## src/rtl/des_decrypt_core.sv

```systemverilog
// Iterative DES decryption: one Feistel round per clock, subkeys generated in reverse order
// by rotating C/D right. Valid/ready handshake on both the ciphertext and plaintext sides.
module des_decrypt_core #(
    parameter int unsigned KEY_PARITY_CHECK = 0
) (
    input  logic        clk,
    input  logic        rst_n,
    input  logic        in_valid,
    output logic        in_ready,
    input  logic [63:0] in_block,
    input  logic [63:0] in_key,
    output logic        out_valid,
    input  logic        out_ready,
    output logic [63:0] out_block,
    output logic        key_err
);

    typedef enum logic [1:0] {StIdle, StRound, StDone} state_e;

    localparam int IpTbl [64] = '{
        58, 50, 42, 34, 26, 18, 10, 2, 60, 52, 44, 36, 28, 20, 12, 4,
        62, 54, 46, 38, 30, 22, 14, 6, 64, 56, 48, 40, 32, 24, 16, 8,
        57, 49, 41, 33, 25, 17, 9, 1, 59, 51, 43, 35, 27, 19, 11, 3,
        61, 53, 45, 37, 29, 21, 13, 5, 63, 55, 47, 39, 31, 23, 15, 7};

    localparam int FpTbl [64] = '{
        40, 8, 48, 16, 56, 24, 64, 32, 39, 7, 47, 15, 55, 23, 63, 31,
        38, 6, 46, 14, 54, 22, 62, 30, 37, 5, 45, 13, 53, 21, 61, 29,
        36, 4, 44, 12, 52, 20, 60, 28, 35, 3, 43, 11, 51, 19, 59, 27,
        34, 2, 42, 10, 50, 18, 58, 26, 33, 1, 41, 9, 49, 17, 57, 25};

    localparam int ETbl [48] = '{
        32, 1, 2, 3, 4, 5, 4, 5, 6, 7, 8, 9, 8, 9, 10, 11, 12, 13, 12, 13, 14, 15, 16, 17,
        16, 17, 18, 19, 20, 21, 20, 21, 22, 23, 24, 25, 24, 25, 26, 27, 28, 29, 28, 29, 30, 31,
        32, 1};

    localparam int PTbl [32] = '{
        16, 7, 20, 21, 29, 12, 28, 17, 1, 15, 23, 26, 5, 18, 31, 10,
        2, 8, 24, 14, 32, 27, 3, 9, 19, 13, 30, 6, 22, 11, 4, 25};

    localparam int Pc1Tbl [56] = '{
        57, 49, 41, 33, 25, 17, 9, 1, 58, 50, 42, 34, 26, 18,
        10, 2, 59, 51, 43, 35, 27, 19, 11, 3, 60, 52, 44, 36,
        63, 55, 47, 39, 31, 23, 15, 7, 62, 54, 46, 38, 30, 22,
        14, 6, 61, 53, 45, 37, 29, 21, 13, 5, 28, 20, 12, 4};

    localparam int Pc2Tbl [48] = '{
        14, 17, 11, 24, 1, 5, 3, 28, 15, 6, 21, 10, 23, 19, 12, 4, 26, 8, 16, 7, 27, 20, 13, 2,
        41, 52, 31, 37, 47, 55, 30, 40, 51, 45, 33, 48, 44, 49, 39, 56, 34, 53, 46, 42, 50, 36,
        29, 32};

    // Indexed [box][row*16 + column]
    localparam int SboxTbl [8][64] = '{
        '{14, 4, 13, 1, 2, 15, 11, 8, 3, 10, 6, 12, 5, 9, 0, 7,
          0, 15, 7, 4, 14, 2, 13, 1, 10, 6, 12, 11, 9, 5, 3, 8,
          4, 1, 14, 8, 13, 6, 2, 11, 15, 12, 9, 7, 3, 10, 5, 0,
          15, 12, 8, 2, 4, 9, 1, 7, 5, 11, 3, 14, 10, 0, 6, 13},
        '{15, 1, 8, 14, 6, 11, 3, 4, 9, 7, 2, 13, 12, 0, 5, 10,
          3, 13, 4, 7, 15, 2, 8, 14, 12, 0, 1, 10, 6, 9, 11, 5,
          0, 14, 7, 11, 10, 4, 13, 1, 5, 8, 12, 6, 9, 3, 2, 15,
          13, 8, 10, 1, 3, 15, 4, 2, 11, 6, 7, 12, 0, 5, 14, 9},
        '{10, 0, 9, 14, 6, 3, 15, 5, 1, 13, 12, 7, 11, 4, 2, 8,
          13, 7, 0, 9, 3, 4, 6, 10, 2, 8, 5, 14, 12, 11, 15, 1,
          13, 6, 4, 9, 8, 15, 3, 0, 11, 1, 2, 12, 5, 10, 14, 7,
          1, 10, 13, 0, 6, 9, 8, 7, 4, 15, 14, 3, 11, 5, 2, 12},
        '{7, 13, 14, 3, 0, 6, 9, 10, 1, 2, 8, 5, 11, 12, 4, 15,
          13, 8, 11, 5, 6, 15, 0, 3, 4, 7, 2, 12, 1, 10, 14, 9,
          10, 6, 9, 0, 12, 11, 7, 13, 15, 1, 3, 14, 5, 2, 8, 4,
          3, 15, 0, 6, 10, 1, 13, 8, 9, 4, 5, 11, 12, 7, 2, 14},
        '{2, 12, 4, 1, 7, 10, 11, 6, 8, 5, 3, 15, 13, 0, 14, 9,
          14, 11, 2, 12, 4, 7, 13, 1, 5, 0, 15, 10, 3, 9, 8, 6,
          4, 2, 1, 11, 10, 13, 7, 8, 15, 9, 12, 5, 6, 3, 0, 14,
          11, 8, 12, 7, 1, 14, 2, 13, 6, 15, 0, 9, 10, 4, 5, 3},
        '{12, 1, 10, 15, 9, 2, 6, 8, 0, 13, 3, 4, 14, 7, 5, 11,
          10, 15, 4, 2, 7, 12, 9, 5, 6, 1, 13, 14, 0, 11, 3, 8,
          9, 14, 15, 5, 2, 8, 12, 3, 7, 0, 4, 10, 1, 13, 11, 6,
          4, 3, 2, 12, 9, 5, 15, 10, 11, 14, 1, 7, 6, 0, 8, 13},
        '{4, 11, 2, 14, 15, 0, 8, 13, 3, 12, 9, 7, 5, 10, 6, 1,
          13, 0, 11, 7, 4, 9, 1, 10, 14, 3, 5, 12, 2, 15, 8, 6,
          1, 4, 11, 13, 12, 3, 7, 14, 10, 15, 6, 8, 0, 5, 9, 2,
          6, 11, 13, 8, 1, 4, 10, 7, 9, 5, 0, 15, 14, 2, 3, 12},
        '{13, 2, 8, 4, 6, 15, 11, 1, 10, 9, 3, 14, 5, 0, 12, 7,
          1, 15, 13, 8, 10, 3, 7, 4, 12, 5, 6, 11, 0, 14, 9, 2,
          7, 11, 4, 1, 9, 12, 14, 2, 0, 6, 10, 13, 15, 3, 5, 8,
          2, 1, 14, 7, 4, 10, 8, 13, 15, 12, 9, 0, 3, 5, 6, 11}};

    // Tables use DES numbering: bit 1 is the MSB of each vector
    function automatic logic [63:0] ip_perm(input logic [63:0] x);
        logic [63:0] y;
        for (int i = 0; i < 64; i++) y[6'(63 - i)] = x[6'(64 - IpTbl[i])];
        return y;
    endfunction

    function automatic logic [63:0] fp_perm(input logic [63:0] x);
        logic [63:0] y;
        for (int i = 0; i < 64; i++) y[6'(63 - i)] = x[6'(64 - FpTbl[i])];
        return y;
    endfunction

    function automatic logic [47:0] e_perm(input logic [31:0] x);
        logic [47:0] y;
        for (int i = 0; i < 48; i++) y[6'(47 - i)] = x[5'(32 - ETbl[i])];
        return y;
    endfunction

    function automatic logic [31:0] p_perm(input logic [31:0] x);
        logic [31:0] y;
        for (int i = 0; i < 32; i++) y[5'(31 - i)] = x[5'(32 - PTbl[i])];
        return y;
    endfunction

    function automatic logic [55:0] pc1_perm(input logic [63:0] x);
        logic [55:0] y;
        for (int i = 0; i < 56; i++) y[6'(55 - i)] = x[6'(64 - Pc1Tbl[i])];
        return y;
    endfunction

    function automatic logic [47:0] pc2_perm(input logic [55:0] x);
        logic [47:0] y;
        for (int i = 0; i < 48; i++) y[6'(47 - i)] = x[6'(56 - Pc2Tbl[i])];
        return y;
    endfunction

    function automatic logic [31:0] f_func(input logic [31:0] r, input logic [47:0] k);
        logic [47:0] x;
        logic [31:0] s;
        logic [5:0]  b;
        x = e_perm(r) ^ k;
        s = '0;
        for (int j = 0; j < 8; j++) begin
            b = x[6'(47 - 6 * j) -: 6];
            s[5'(31 - 4 * j) -: 4] = 4'(SboxTbl[3'(j)][{b[5], b[0], b[4:1]}]);
        end
        return p_perm(s);
    endfunction

    state_e      state_q, state_d;
    logic [31:0] l_q, l_d, r_q, r_d;
    logic [27:0] c_q, c_d, d_q, d_d;
    logic [4:0]  rnd_q, rnd_d;
    logic [63:0] out_block_q, out_block_d;
    logic        key_err_q, key_err_d;

    logic [1:0]  shift;
    logic [27:0] c_rot, d_rot;
    logic [31:0] f_out;
    logic        parity_bad;

    // Round 1 reuses C0/D0 (= C16/D16); rounds 2, 9 and 16 undo a 1-bit shift, others 2
    always_comb begin
        shift = 2'd2;
        if (rnd_q == 5'd1) begin
            shift = 2'd0;
        end else if (rnd_q == 5'd2 || rnd_q == 5'd9 || rnd_q == 5'd16) begin
            shift = 2'd1;
        end
        case (shift)
            2'd0:    begin c_rot = c_q;                    d_rot = d_q;                    end
            2'd1:    begin c_rot = {c_q[0], c_q[27:1]};    d_rot = {d_q[0], d_q[27:1]};    end
            default: begin c_rot = {c_q[1:0], c_q[27:2]};  d_rot = {d_q[1:0], d_q[27:2]};  end
        endcase
        f_out = f_func(r_q, pc2_perm({c_rot, d_rot}));
    end

    always_comb begin
        parity_bad = 1'b0;
        for (int i = 0; i < 8; i++) parity_bad = parity_bad | ~(^in_key[8 * i +: 8]);
    end

    always_comb begin
        state_d     = state_q;
        l_d         = l_q;
        r_d         = r_q;
        c_d         = c_q;
        d_d         = d_q;
        rnd_d       = rnd_q;
        out_block_d = out_block_q;
        key_err_d   = key_err_q;
        case (state_q)
            StIdle: begin
                if (in_valid) begin
                    {l_d, r_d} = ip_perm(in_block);
                    {c_d, d_d} = pc1_perm(in_key);
                    rnd_d      = 5'd1;
                    key_err_d  = (KEY_PARITY_CHECK != 0) && parity_bad;
                    state_d    = StRound;
                end
            end
            StRound: begin
                l_d = r_q;
                r_d = l_q ^ f_out;
                c_d = c_rot;
                d_d = d_rot;
                if (rnd_q == 5'd16) begin
                    out_block_d = fp_perm({r_d, r_q});
                    state_d     = StDone;
                end else begin
                    rnd_d = rnd_q + 5'd1;
                end
            end
            StDone: begin
                if (out_ready) state_d = StIdle;
            end
            default: state_d = StIdle;
        endcase
    end

    always_ff @(posedge clk) begin
        if (!rst_n) begin
            state_q     <= StIdle;
            l_q         <= '0;
            r_q         <= '0;
            c_q         <= '0;
            d_q         <= '0;
            rnd_q       <= '0;
            out_block_q <= '0;
            key_err_q   <= 1'b0;
        end else begin
            state_q     <= state_d;
            l_q         <= l_d;
            r_q         <= r_d;
            c_q         <= c_d;
            d_q         <= d_d;
            rnd_q       <= rnd_d;
            out_block_q <= out_block_d;
            key_err_q   <= key_err_d;
        end
    end

    assign in_ready  = (state_q == StIdle);
    assign out_valid = (state_q == StDone);
    assign out_block = out_block_q;
    assign key_err   = key_err_q;

endmodule

```

## config.mk

```make
export PLATFORM = ihp-sg13g2
export DESIGN_NAME = des_decrypt_core
export DESIGN_NICKNAME = d
export VERILOG_FILES = /design/src/rtl/des_decrypt_core.sv
export SDC_FILE = /design/constraint.sdc
export NUM_CORES = 1
export LEC_CHECK = 0
export BUFFER_PORTS_ARGS = -buffer_cell sg13g2_buf_2
export CAP_MARGIN = 10
export CORE_ASPECT_RATIO = 1.4
export CORE_UTILIZATION = 43
export DETAILED_ROUTE_END_ITERATION = 10
export PLACE_DENSITY = 0.87
export SYNTH_ARGS = -nofsm -noshare
export SYNTH_HDL_FRONTEND = slang
export SYNTH_SLANG_ARGS = --single-unit
```

## constraint.sdc

```tcl
create_clock -name clk -period 1.9 [get_ports clk]
set_input_delay 0.19 -clock clk [delete_from_list [all_inputs] [get_ports clk]]
set_output_delay 0.19 -clock clk [all_outputs]
set_load 0.005 [all_outputs]
```

==> results of run 1 <==
-- cells by family after synthesis --
family	Yosys count	share of synthesized area
buffers and inverters	65	0.1369
AND/OR/NAND/NOR	77	0.1748
flip-flops	42	0.5506
other	2	0.003884
AO/OA/AOI/OAI	52	0.1339
-- state kept, by name, summed over array words and instances, names as in the netlist --
| signal | count |
|---|---|
| l_q | 3 |
| rnd_q | 5 |
| r_q | 16 |
| state_q | 2 |
| out_block | 16 |
-- cell usage after synthesis, drive strengths merged (2+ instances only) --
cell type  count
nor2b          3
buf           60
a22oi         13
a21oi         29
or2            2
dfrbpq        42
o21ai          9
nor2          17
inv            5
nand4          2
nand2         26
nand2b        18
and2           2
nand3          2
-- metal layers --
metal | routed length (um) | vias to the layer above
Metal5 | 0 | -
Metal4 | 91 | 0
Metal3 | 3218 | 24
Metal2 | 3589 | 706
Metal1 | - | 866
-- cell usage in the layout (no fill, tap or decap), drive strengths merged --
cell	synthesis	final
a21oi	29	29
and3	1	1
nor2	17	17
o21ai	9	9
or3	1	1
a221oi	1	1
tiehi	1	42
a22oi	13	13
tielo	1	49
nor3	1	1
nand3	2	2
nand2b	18	18
nor2b	3	3
dfrbpq	42	42
nand3b	1	1
buf	60	61
nand4	2	2
or2	2	2
nor4	1	1
and2	2	2
nand2	26	26
inv	5	11
-- critical path: cells and delay by family, from the launching register on --
family / cells / cell delay (ns)
AND/OR/NAND/NOR: 3 / 0.56
buffers and inverters: 2 / 0.37
flip-flops: 1 / 0.24
AO/OA/AOI/OAI: 1 / 0.06
-- report_power, final --
group | switching, mW | internal [mW]
logic | 0.0634 | 0.0289
registers | 0.0128 | 1.22
clock network | 0.199 | 0.183
total | 0.275 | 1.43
-- area by class of cell --
class,instances,area [um2],area share
flip-flops and latches,42,2058,0.4560
multi-input cells,129,1154,0.2557
tie cells,91,660.4,0.1464
repair buffers,52,450.0,0.09972
clock buffers,9,130.6,0.02895
clock inverters,6,32.66,0.007238
inverters,5,27.22,0.006031
-- path summary, 6_finish.rpt --
check,cells after the start,from,slack [ns],endpoint
worst min register to register,2,r_q[29],0.30,out_block[23]
worst max register to register,6,rnd_q[1],0.55,out_block[27]
worst max-delay path,6,rnd_q[1],0.55,out_block[27]
worst min-delay path,3,in_block[19],0.13,r_q[13]
==> impl_metrics.json, run 1 <==
{
  "outcome": "complete, no violations",
  "cts_post_setup_buffers_inserted": 0,
  "numCtsBuffers": 9,
  "vias_per_cell": 4.778,
  "effective_utilization_at_floorplan": 0.4514,
  "io_pins": 199,
  "post-layout-total-power_mw": 1.710,
  "synth_cells": 238,
  "port_buffers": 37,
  "grt_busiest_layer": "Metal2",
  "vias": 1596,
  "min_period_over_period": 0.7081,
  "n_antenna_cell": 0,
  "routed_wl_per_cell_um": 20.66,
  "ctsRootBufferMaster": "sg13g2_buf_4",
  "first_global_vias": 1680,
  "min_path_type": "primary input to flop",
  "dr.pass1.iters": 4,
  "timing.final.ws_setup_ns": 0.5546,
  "place_area_um2": 4349,
  "clock.fmax_mhz": 743.2,
  "crit_path_time_final_ns": 1.345,
  "antenna_found_initial": 0,
  "timing_worst_slew_pin_value_ns": 0.3370,
  "synth_warnings": 2,
  "synthFlopType": "sg13g2_dfrbpq_1",
  "placeableCoreArea_um2": 8281,
  "grt.total_usage": 0.06026,
  "finalNonFillerCells": 334,
  "total_leakage_power_nw": 254.7,
  "post_route_cells_drive_above_1_share": 0.1527,
  "tritoncts_clock_tree": "done",
  "startpoint_type": "flop",
  "grt_first_pass_wirelength_um": 10760,
  "wirelength_um": 6899,
  "number_of_max_fanout_violations_in_the_final_report": 0,
  "slew_violations": 0,
  "clkSlewWorstSetupHoldPaths_ns": 0.04,
  "timing.critical_path.to_type": "flop",
  "timing.hold.ws_ns": 0.1347,
  "use_metal2": 0.1521,
  "place_ws_ns": 0.5707,
  "cts_hold_buf": 0,
  "finalHoldViolations": 0,
  "post-route-drc-count": 0,
  "synth_top_cells_by_area": "sg13g2_dfrbpq_1 (55%), sg13g2_buf_1 (11%), sg13g2_a21oi_1 (7.0%), sg13g2_nand2_1 (5.0%), sg13g2_nand2b_1 (4.1%)",
  "placed_instances": 319,
  "timing.critical_path.slowest_stage_cell": "sg13g2_nor4_2",
  "path_common_cell": "sg13g2_nand2b_1",
  "grt_setup_unrepaired": "false",
  "post_cts_resized": 0,
  "power_per_cell_area_nw_per_um2": 379.0,
  "portion_of_the_post_synthesis_area_used_by_sequential_elements": 0.5506,
  "synth_largest_area_cell": "sg13g2_dfrbpq_1",
  "drv_cap": 0,
  "net_total_in_the_final_layout": 462,
  "grt_use_metal3": 0.09404,
  "gr-total-overflow": 0,
  "synth_largest_type_area_fraction": 0.5506,
  "metal4_track_demand_over_resource": 0,
  "final.fill_count": 450,
  "die_height_um": 145.3,
  "postLayoutCoreUtil": 0.5449,
  "detailed_place_hpwl_um": 5569,
  "cts_max_path_buffers": 2,
  "final_setup_violation_count": 0,
  "area.growth.synth_to_final_pct": 20.73,
  "pin_count_of_the_biggest_net_entering_global_routing": 9,
  "die_w_um": 113.8,
  "synth_seq_cells": 42,
  "cp_max_stage_delay_ns": 0.31,
  "max_slew_margin": 0.8656,
  "critPathKind": "flop to flop",
  "crit_path_cell_trace": "nand2b_1 > nor4_2 > buf_2 > buf_1 > nand2b_1 > a21oi_1",
  "gp_routability_congestion": 0.5763,
  "critPathArrivalTime_ns": 1.45,
  "netlist-cell-type-count": 24,
  "worstPathMaxFanout": 8,
  "rows": 28,
  "antenna_viol_nets_final": 0,
  "insertion_delay_ns": 0.23,
  "htreeDepth": 3,
  "fin_tns_setup_ns": 0,
  "number_of_tapcells": 0,
  "iteration_0_drc_count_of_the_detailed_router": 96,
  "max_clock_skew_ns": 0.004233,
  "irDropWorstVdd_uv": 1633,
  "syn-cell-area_um2": 3738,
  "fin_area_um2": 4512,
  "clkSinkCount": 42,
  "die-area_um2": 16540,
  "postSynthAreaPerCell_um2": 15.70,
  "worst-endpoint-required_ns": 2.01
}
Power figures use the tool's default switching activity.
==> inputs of run 2 (changes only) <==
--- a/config.mk
+++ b/config.mk
@@ -5,12 +5,13 @@
 export SDC_FILE = /design/constraint.sdc
 export NUM_CORES = 1
 export LEC_CHECK = 0
+export ABC_AREA = 1
 export BUFFER_PORTS_ARGS = -buffer_cell sg13g2_buf_2
 export CAP_MARGIN = 10
 export CORE_ASPECT_RATIO = 1.4
-export CORE_UTILIZATION = 43
+export CORE_UTILIZATION = 40
 export DETAILED_ROUTE_END_ITERATION = 10
-export PLACE_DENSITY = 0.87
+export PLACE_DENSITY = 0.82
 export SYNTH_ARGS = -nofsm -noshare
 export SYNTH_HDL_FRONTEND = slang
 export SYNTH_SLANG_ARGS = --single-unit
==> constraint.sdc (replaced) <==
create_clock -name clk -period 1.3 [get_ports clk]
set_input_delay 0.13 -clock clk [delete_from_list [all_inputs] [get_ports clk]]
set_output_delay 0.13 -clock clk [all_outputs]
set_load 0.005 [all_outputs]
==> impl_metrics.json, run 2 <==
{
  "die_height_um": 148.8,
  "critPathKind": "flop to flop",
  "ctsRootBufferMaster": "sg13g2_buf_4",
  "cp_max_stage_delay_ns": 0.21,
  "timing.critical_path.to_type": "flop",
  "timing_worst_slew_pin_value_ns": 0.2006,
  "synthFlopType": "sg13g2_dfrbpq_1",
  "fin_area_um2": 4503,
  "crit_path_cell_trace": "nor2_1 > nand2_1 > nor3_2 > buf_8 > buf_2 > o21ai_1 > a21oi_1",
  "htreeDepth": 3,
  "outcome": "complete, no violations",
  "synth_largest_type_area_fraction": 0.5565,
  "first_global_vias": 1678,
  "pin_count_of_the_biggest_net_entering_global_routing": 9,
  "postSynthAreaPerCell_um2": 15.15,
  "cp.buffers_inverters": 2,
  "startpoint": "rnd_q[0]",
  "clkSinkCount": 42,
  "min_path_type": "primary input to flop",
  "post_cts_resized": 0,
  "numCtsBuffers": 9,
  "max_slew_margin": 0.9200,
  "r2r_end": "out_block[27]",
  "drv_cap": 0,
  "clkSlewWorstSetupHoldPaths_ns": 0.05,
  "tritoncts_clock_tree": "done",
  "synth_top_cells_by_area": "sg13g2_dfrbpq_1 (56%), sg13g2_buf_1 (11%), sg13g2_a21oi_1 (7.4%), sg13g2_o21ai_1 (5.6%), sg13g2_nor2_1 (4.3%)",
  "cts_hold_buf": 0,
  "worst_path_dominant_cell_family": "simple AND/OR/NAND/NOR gates",
  "startpoint_type": "flop",
  "worst-endpoint-required_ns": 1.40,
  "synth_warnings": 2,
  "io_pins": 199,
  "cts_max_path_buffers": 2,
  "routed_wl_per_cell_um": 20.64,
  "wirelength_um": 7016,
  "cp-endpoint": "out_block[27]",
  "r2r.worst_path.cells": 7,
  "port_buffers": 37,
  "most-common-layout-cells": "sg13g2_tielo (49), sg13g2_dfrbpq_1 (42), sg13g2_tiehi (42)",
  "dr.pass1.iters": 4,
  "final_common_cell": "sg13g2_tielo",
  "synth_most_common_cell": "sg13g2_buf_1",
  "antenna_viol_nets_final": 0,
  "timing.critical_path.slowest_stage_cell": "sg13g2_dfrbpq_1",
  "irDropWorstVdd_uv": 4397,
  "ys_top_cells_by_count": "sg13g2_buf_1 (57), sg13g2_dfrbpq_1 (42), sg13g2_a21oi_1 (30)",
  "vias": 1561,
  "final_setup_violation_count": 0,
  "rows": 29,
  "max_clock_skew_ns": 0.003558,
  "gr-total-overflow": 0,
  "post_route_cells_drive_above_1_share": 0.1559,
  "cts_post_setup_buffers_inserted": 0,
  "placeableCoreArea_um2": 8840,
  "clock.fmax_mhz": 895.5,
  "critPathArrivalTime_ns": 1.22,
  "r2r_slack_ns": 0.18,
  "netlist-cell-type-count": 21,
  "crit_path_time_final_ns": 1.117,
  "vias_per_cell": 4.591,
  "synth_largest_area_cell": "sg13g2_dfrbpq_1",
  "detailed_place_hpwl_um": 5835,
  "fin_tns_setup_ns": 0,
  "synth_cells": 244,
  "n_antenna_cell": 0,
  "place_area_um2": 4340,
  "insertion_delay_ns": 0.23,
  "number_of_tapcells": 0,
  "iteration_0_drc_count_of_the_detailed_router": 85,
  "grt_setup_unrepaired": "false",
  "die-area_um2": 17300,
  "die_w_um": 116.3,
  "post-route-drc-count": 0,
  "timing.final.ws_setup_ns": 0.1833,
  "place_ws_ns": 0.2063,
  "area.growth.synth_to_final_pct": 21.79,
  "count_of_cell_instances_traversed_by_the_critical_path": 7,
  "syn-cell-area_um2": 3698,
  "grt_first_pass_wirelength_um": 10870,
  "min_period_over_period": 0.8590,
  "portion_of_the_post_synthesis_area_used_by_sequential_elements": 0.5565,
  "gp_routability_congestion": 0.5344,
  "net_total_in_the_final_layout": 468,
  "total_leakage_power_nw": 285.6,
  "antenna_found_initial": 0,
  "synth_seq_cells": 42,
  "r2r-start": "rnd_q[0]",
  "number_of_max_fanout_violations_in_the_final_report": 0,
  "effective_utilization_at_floorplan": 0.4183,
  "grt.total_usage": 0.05883,
  "post-layout-total-power_mw": 2.512,
  "finalHoldViolations": 0,
  "power_per_cell_area_nw_per_um2": 557.7,
  "worstPathMaxFanout": 8,
  "slew_violations": 0
}
run 2: routing by layer:
layer   wire [um]  GRT usage  vias to the layer above
Metal4         50          0                        0
Metal5          0          0                        -
Metal1          -          -                      877
Metal3       3102    0.09195                       12
Metal2       3863     0.1517                      672
run 2: cell type report:
class                      count  area (um2)
timing repair buffer          52       466.3
tie                           91       660.4
clock inverter                 6       32.66
inverter                      24       132.5
fill                         530        4336
clock buffer                   9       130.6
sequential                    42        2058
multi-input combinational    116        1023
run 2: stage by stage:
stage,hold slack [ns],std cells,utilization
after CTS,0.07080,340,0.5094
final,0.08372,340,0.5094
after detailed placement,0.2799,325,0.4910
after global routing,0.05696,340,0.5094
after floorplan,0.2542,333,-
after global placement,0.2749,325,0.4910
run 2: worst reg2reg max path, stage delays in order (launching register included):
cell             delay [ns]
sg13g2_dfrbpq_1        0.21
sg13g2_nor2_1          0.09
sg13g2_nand2_1         0.09
sg13g2_nor3_2          0.18
sg13g2_buf_8           0.14
sg13g2_buf_2           0.12
sg13g2_o21ai_1         0.09
sg13g2_a21oi_1         0.08
run 2: how the worst min path moves through the flow:
stage	start	cells after the start	end	slack, ns
floorplan	in_block[5]	2	r_q[23]	0.25
global placement	r_q[12]	2	out_block[27]	0.27
detailed placement	r_q[20]	2	out_block[29]	0.28
CTS	in_block[25]	3	r_q[4]	0.07
global route	in_block[25]	3	r_q[4]	0.06
finish	in_block[25]	3	r_q[4]	0.08
run 2: power breakdown:
part	switching, mW	internal, mW
sequential	0.0139	1.79
combinational	0.0996	0.0470
clock	0.294	0.268
run 2: logic make-up after synthesis:
| group | Yosys count | synth area share |
|---|---|---|
| buffers and inverters | 84 | 0.1629 |
| AO/OA/AOI/OAI | 66 | 0.1682 |
| AND/OR/NAND/NOR | 50 | 0.1085 |
| flip-flops | 42 | 0.5565 |
| other | 2 | 0.003926 |
==> inputs of run 3 (changes only) <==
--- a/config.mk
+++ b/config.mk
@@ -9,6 +9,7 @@
 export BUFFER_PORTS_ARGS = -buffer_cell sg13g2_buf_2
 export CAP_MARGIN = 10
 export CORE_ASPECT_RATIO = 1.4
+export CORE_MARGIN = 24
 export CORE_UTILIZATION = 40
 export DETAILED_ROUTE_END_ITERATION = 10
 export PLACE_DENSITY = 0.82
==> impl_metrics.json, run 3 (synthesis gave the netlist of run 2 again) <==
{
  "min_path_type": "primary input to flop",
  "first_global_vias": 1637,
  "worstPathMaxFanout": 8,
  "finalNonFillerCells": 339,
  "r2r_end": "out_block[31]",
  "crit_path_time_final_ns": 1.167,
  "critPathArrivalTime_ns": 1.27,
  "area.growth.synth_to_final_pct": 21.00,
  "pin_count_of_the_biggest_net_entering_global_routing": 9,
  "worst-endpoint-required_ns": 1.40,
  "wirelength_um": 7466,
  "r2r-start": "rnd_q[0]",
  "ctsRootBufferMaster": "sg13g2_buf_4",
  "die_w_um": 129.3,
  "die_height_um": 161.8,
  "outcome": "complete, no violations",
  "post_route_cells_drive_above_1_share": 0.1445,
  "timing.critical_path.to_type": "flop",
  "effective_utilization_at_floorplan": 0.4158,
  "vias": 1520,
  "net_total_in_the_final_layout": 467,
  "n_antenna_cell": 0,
  "timing_worst_slew_pin_value_ns": 0.2691,
  "routed_wl_per_cell_um": 22.02,
  "cts_hold_buf": 0,
  "min_period_over_period": 0.8979,
  "antenna_viol_nets_final": 0,
  "critPathKind": "flop to flop",
  "insertion_delay_ns": 0.23,
  "post_cts_resized": 0,
  "dr.pass1.iters": 4,
  "cts_post_setup_buffers_inserted": 0,
  "final_setup_violation_count": 0,
  "fin_area_um2": 4474,
  "max_clock_skew_ns": 0.004090,
  "gp_routability_congestion": 0.5250,
  "most-common-layout-cells": "sg13g2_tielo (49), sg13g2_dfrbpq_1 (42), sg13g2_tiehi (42)",
  "grt.total_usage": 0.05001,
  "startpoint": "rnd_q[0]",
  "cp-endpoint": "out_block[31]",
  "final_common_cell": "sg13g2_tielo",
  "grt_first_pass_wirelength_um": 10870,
  "clock.fmax_mhz": 856.7,
  "r2r.worst_path.cells": 6,
  "vias_per_cell": 4.484,
  "numCtsBuffers": 9,
  "htreeDepth": 3,
  "placed_instances": 324,
  "grt_setup_unrepaired": "false",
  "clkSinkCount": 42,
  "number_of_tapcells": 0,
  "clkSlewWorstSetupHoldPaths_ns": 0.04,
  "power_per_cell_area_nw_per_um2": 562.3,
  "cts_max_path_buffers": 2,
  "slew_violations": 0,
  "die-area_um2": 20910,
  "placeableCoreArea_um2": 8892,
  "post-route-drc-count": 0,
  "route.layer.metal2.wl_um": 4263,
  "route.metal3.wl_um": 3158,
  "total_leakage_power_nw": 289.3,
  "number_of_max_fanout_violations_in_the_final_report": 0,
  "place_area_um2": 4311,
  "detailed_place_hpwl_um": 6216,
  "r2r_slack_ns": 0.13,
  "antenna_found_initial": 0,
  "port_buffers": 37,
  "max_slew_margin": 0.8927,
  "gr-total-overflow": 0,
  "irDropWorstVdd_uv": 6539,
  "drv_cap": 0,
  "io_pins": 199,
  "fin_tns_setup_ns": 0,
  "finalHoldViolations": 0,
  "route.metal4.wl_um": 44,
  "iteration_0_drc_count_of_the_detailed_router": 62,
  "startpoint_type": "flop",
  "rows": 29,
  "tritoncts_clock_tree": "done",
  "highest_layer": "Metal4"
}
==> run 3: worst min-delay path by stage <==
stage	from	endpoint	slack [ns]	cells past startpoint
floorplan	in_block[5]	r_q[23]	0.25	2
global placement	r_q[14]	out_block[11]	0.27	2
detailed placement	r_q[4]	out_block[25]	0.28	2
CTS	in_block[23]	r_q[29]	0.08	3
global route	in_block[23]	r_q[29]	0.06	3
finish	in_block[9]	r_q[6]	0.09	3
==> run 3: critical path, cell delays in order (launching register included) <==
cell             delay [ns]
sg13g2_dfrbpq_1        0.20
sg13g2_nor2_1          0.10
sg13g2_nand2_1         0.10
sg13g2_nor3_2          0.24
sg13g2_buf_1           0.21
sg13g2_o21ai_1         0.10
sg13g2_a21oi_1         0.09
==> run 3: area by class of cell <==
class / count / area (um2)
inverter: 24 / 132.5
clock buffer: 9 / 130.6
sequential: 42 / 2058
fill: 534 / 4418
multi-input combinational: 116 / 1023
timing repair buffer: 51 / 437.3
clock inverter: 6 / 32.66
tie: 91 / 660.4
==> run 3: through the flow <==
step                      setup slack [ns]    util  power, mW  hold WS [ns]
after detailed placement            0.1792  0.4848      1.961        0.2818
final                               0.1327  0.5032      2.516       0.08662
after CTS                           0.1359  0.5032      2.517       0.07873
after global routing               0.02016  0.5032      2.602       0.06393
after global placement              0.2227  0.4848      1.956        0.2738
after floorplan                     0.3613       -      1.943        0.2542
==> run 3: power by group <==
| part | switching (mW) | total (mW) | internal (mW) |
|---|---|---|---|
| Sequential | 0.0136 | 1.80 | 1.79 |
| Clock | 0.299 | 0.567 | 0.268 |
| Combinational | 0.0999 | 0.146 | 0.0466 |
==> run 3: metal layers <==
layer | vias up | track usage
Metal4 | 0 | 0
Metal5 | - | 0
Metal2 | 635 | 0.1286
Metal3 | 12 | 0.07648
Metal1 | 873 | -
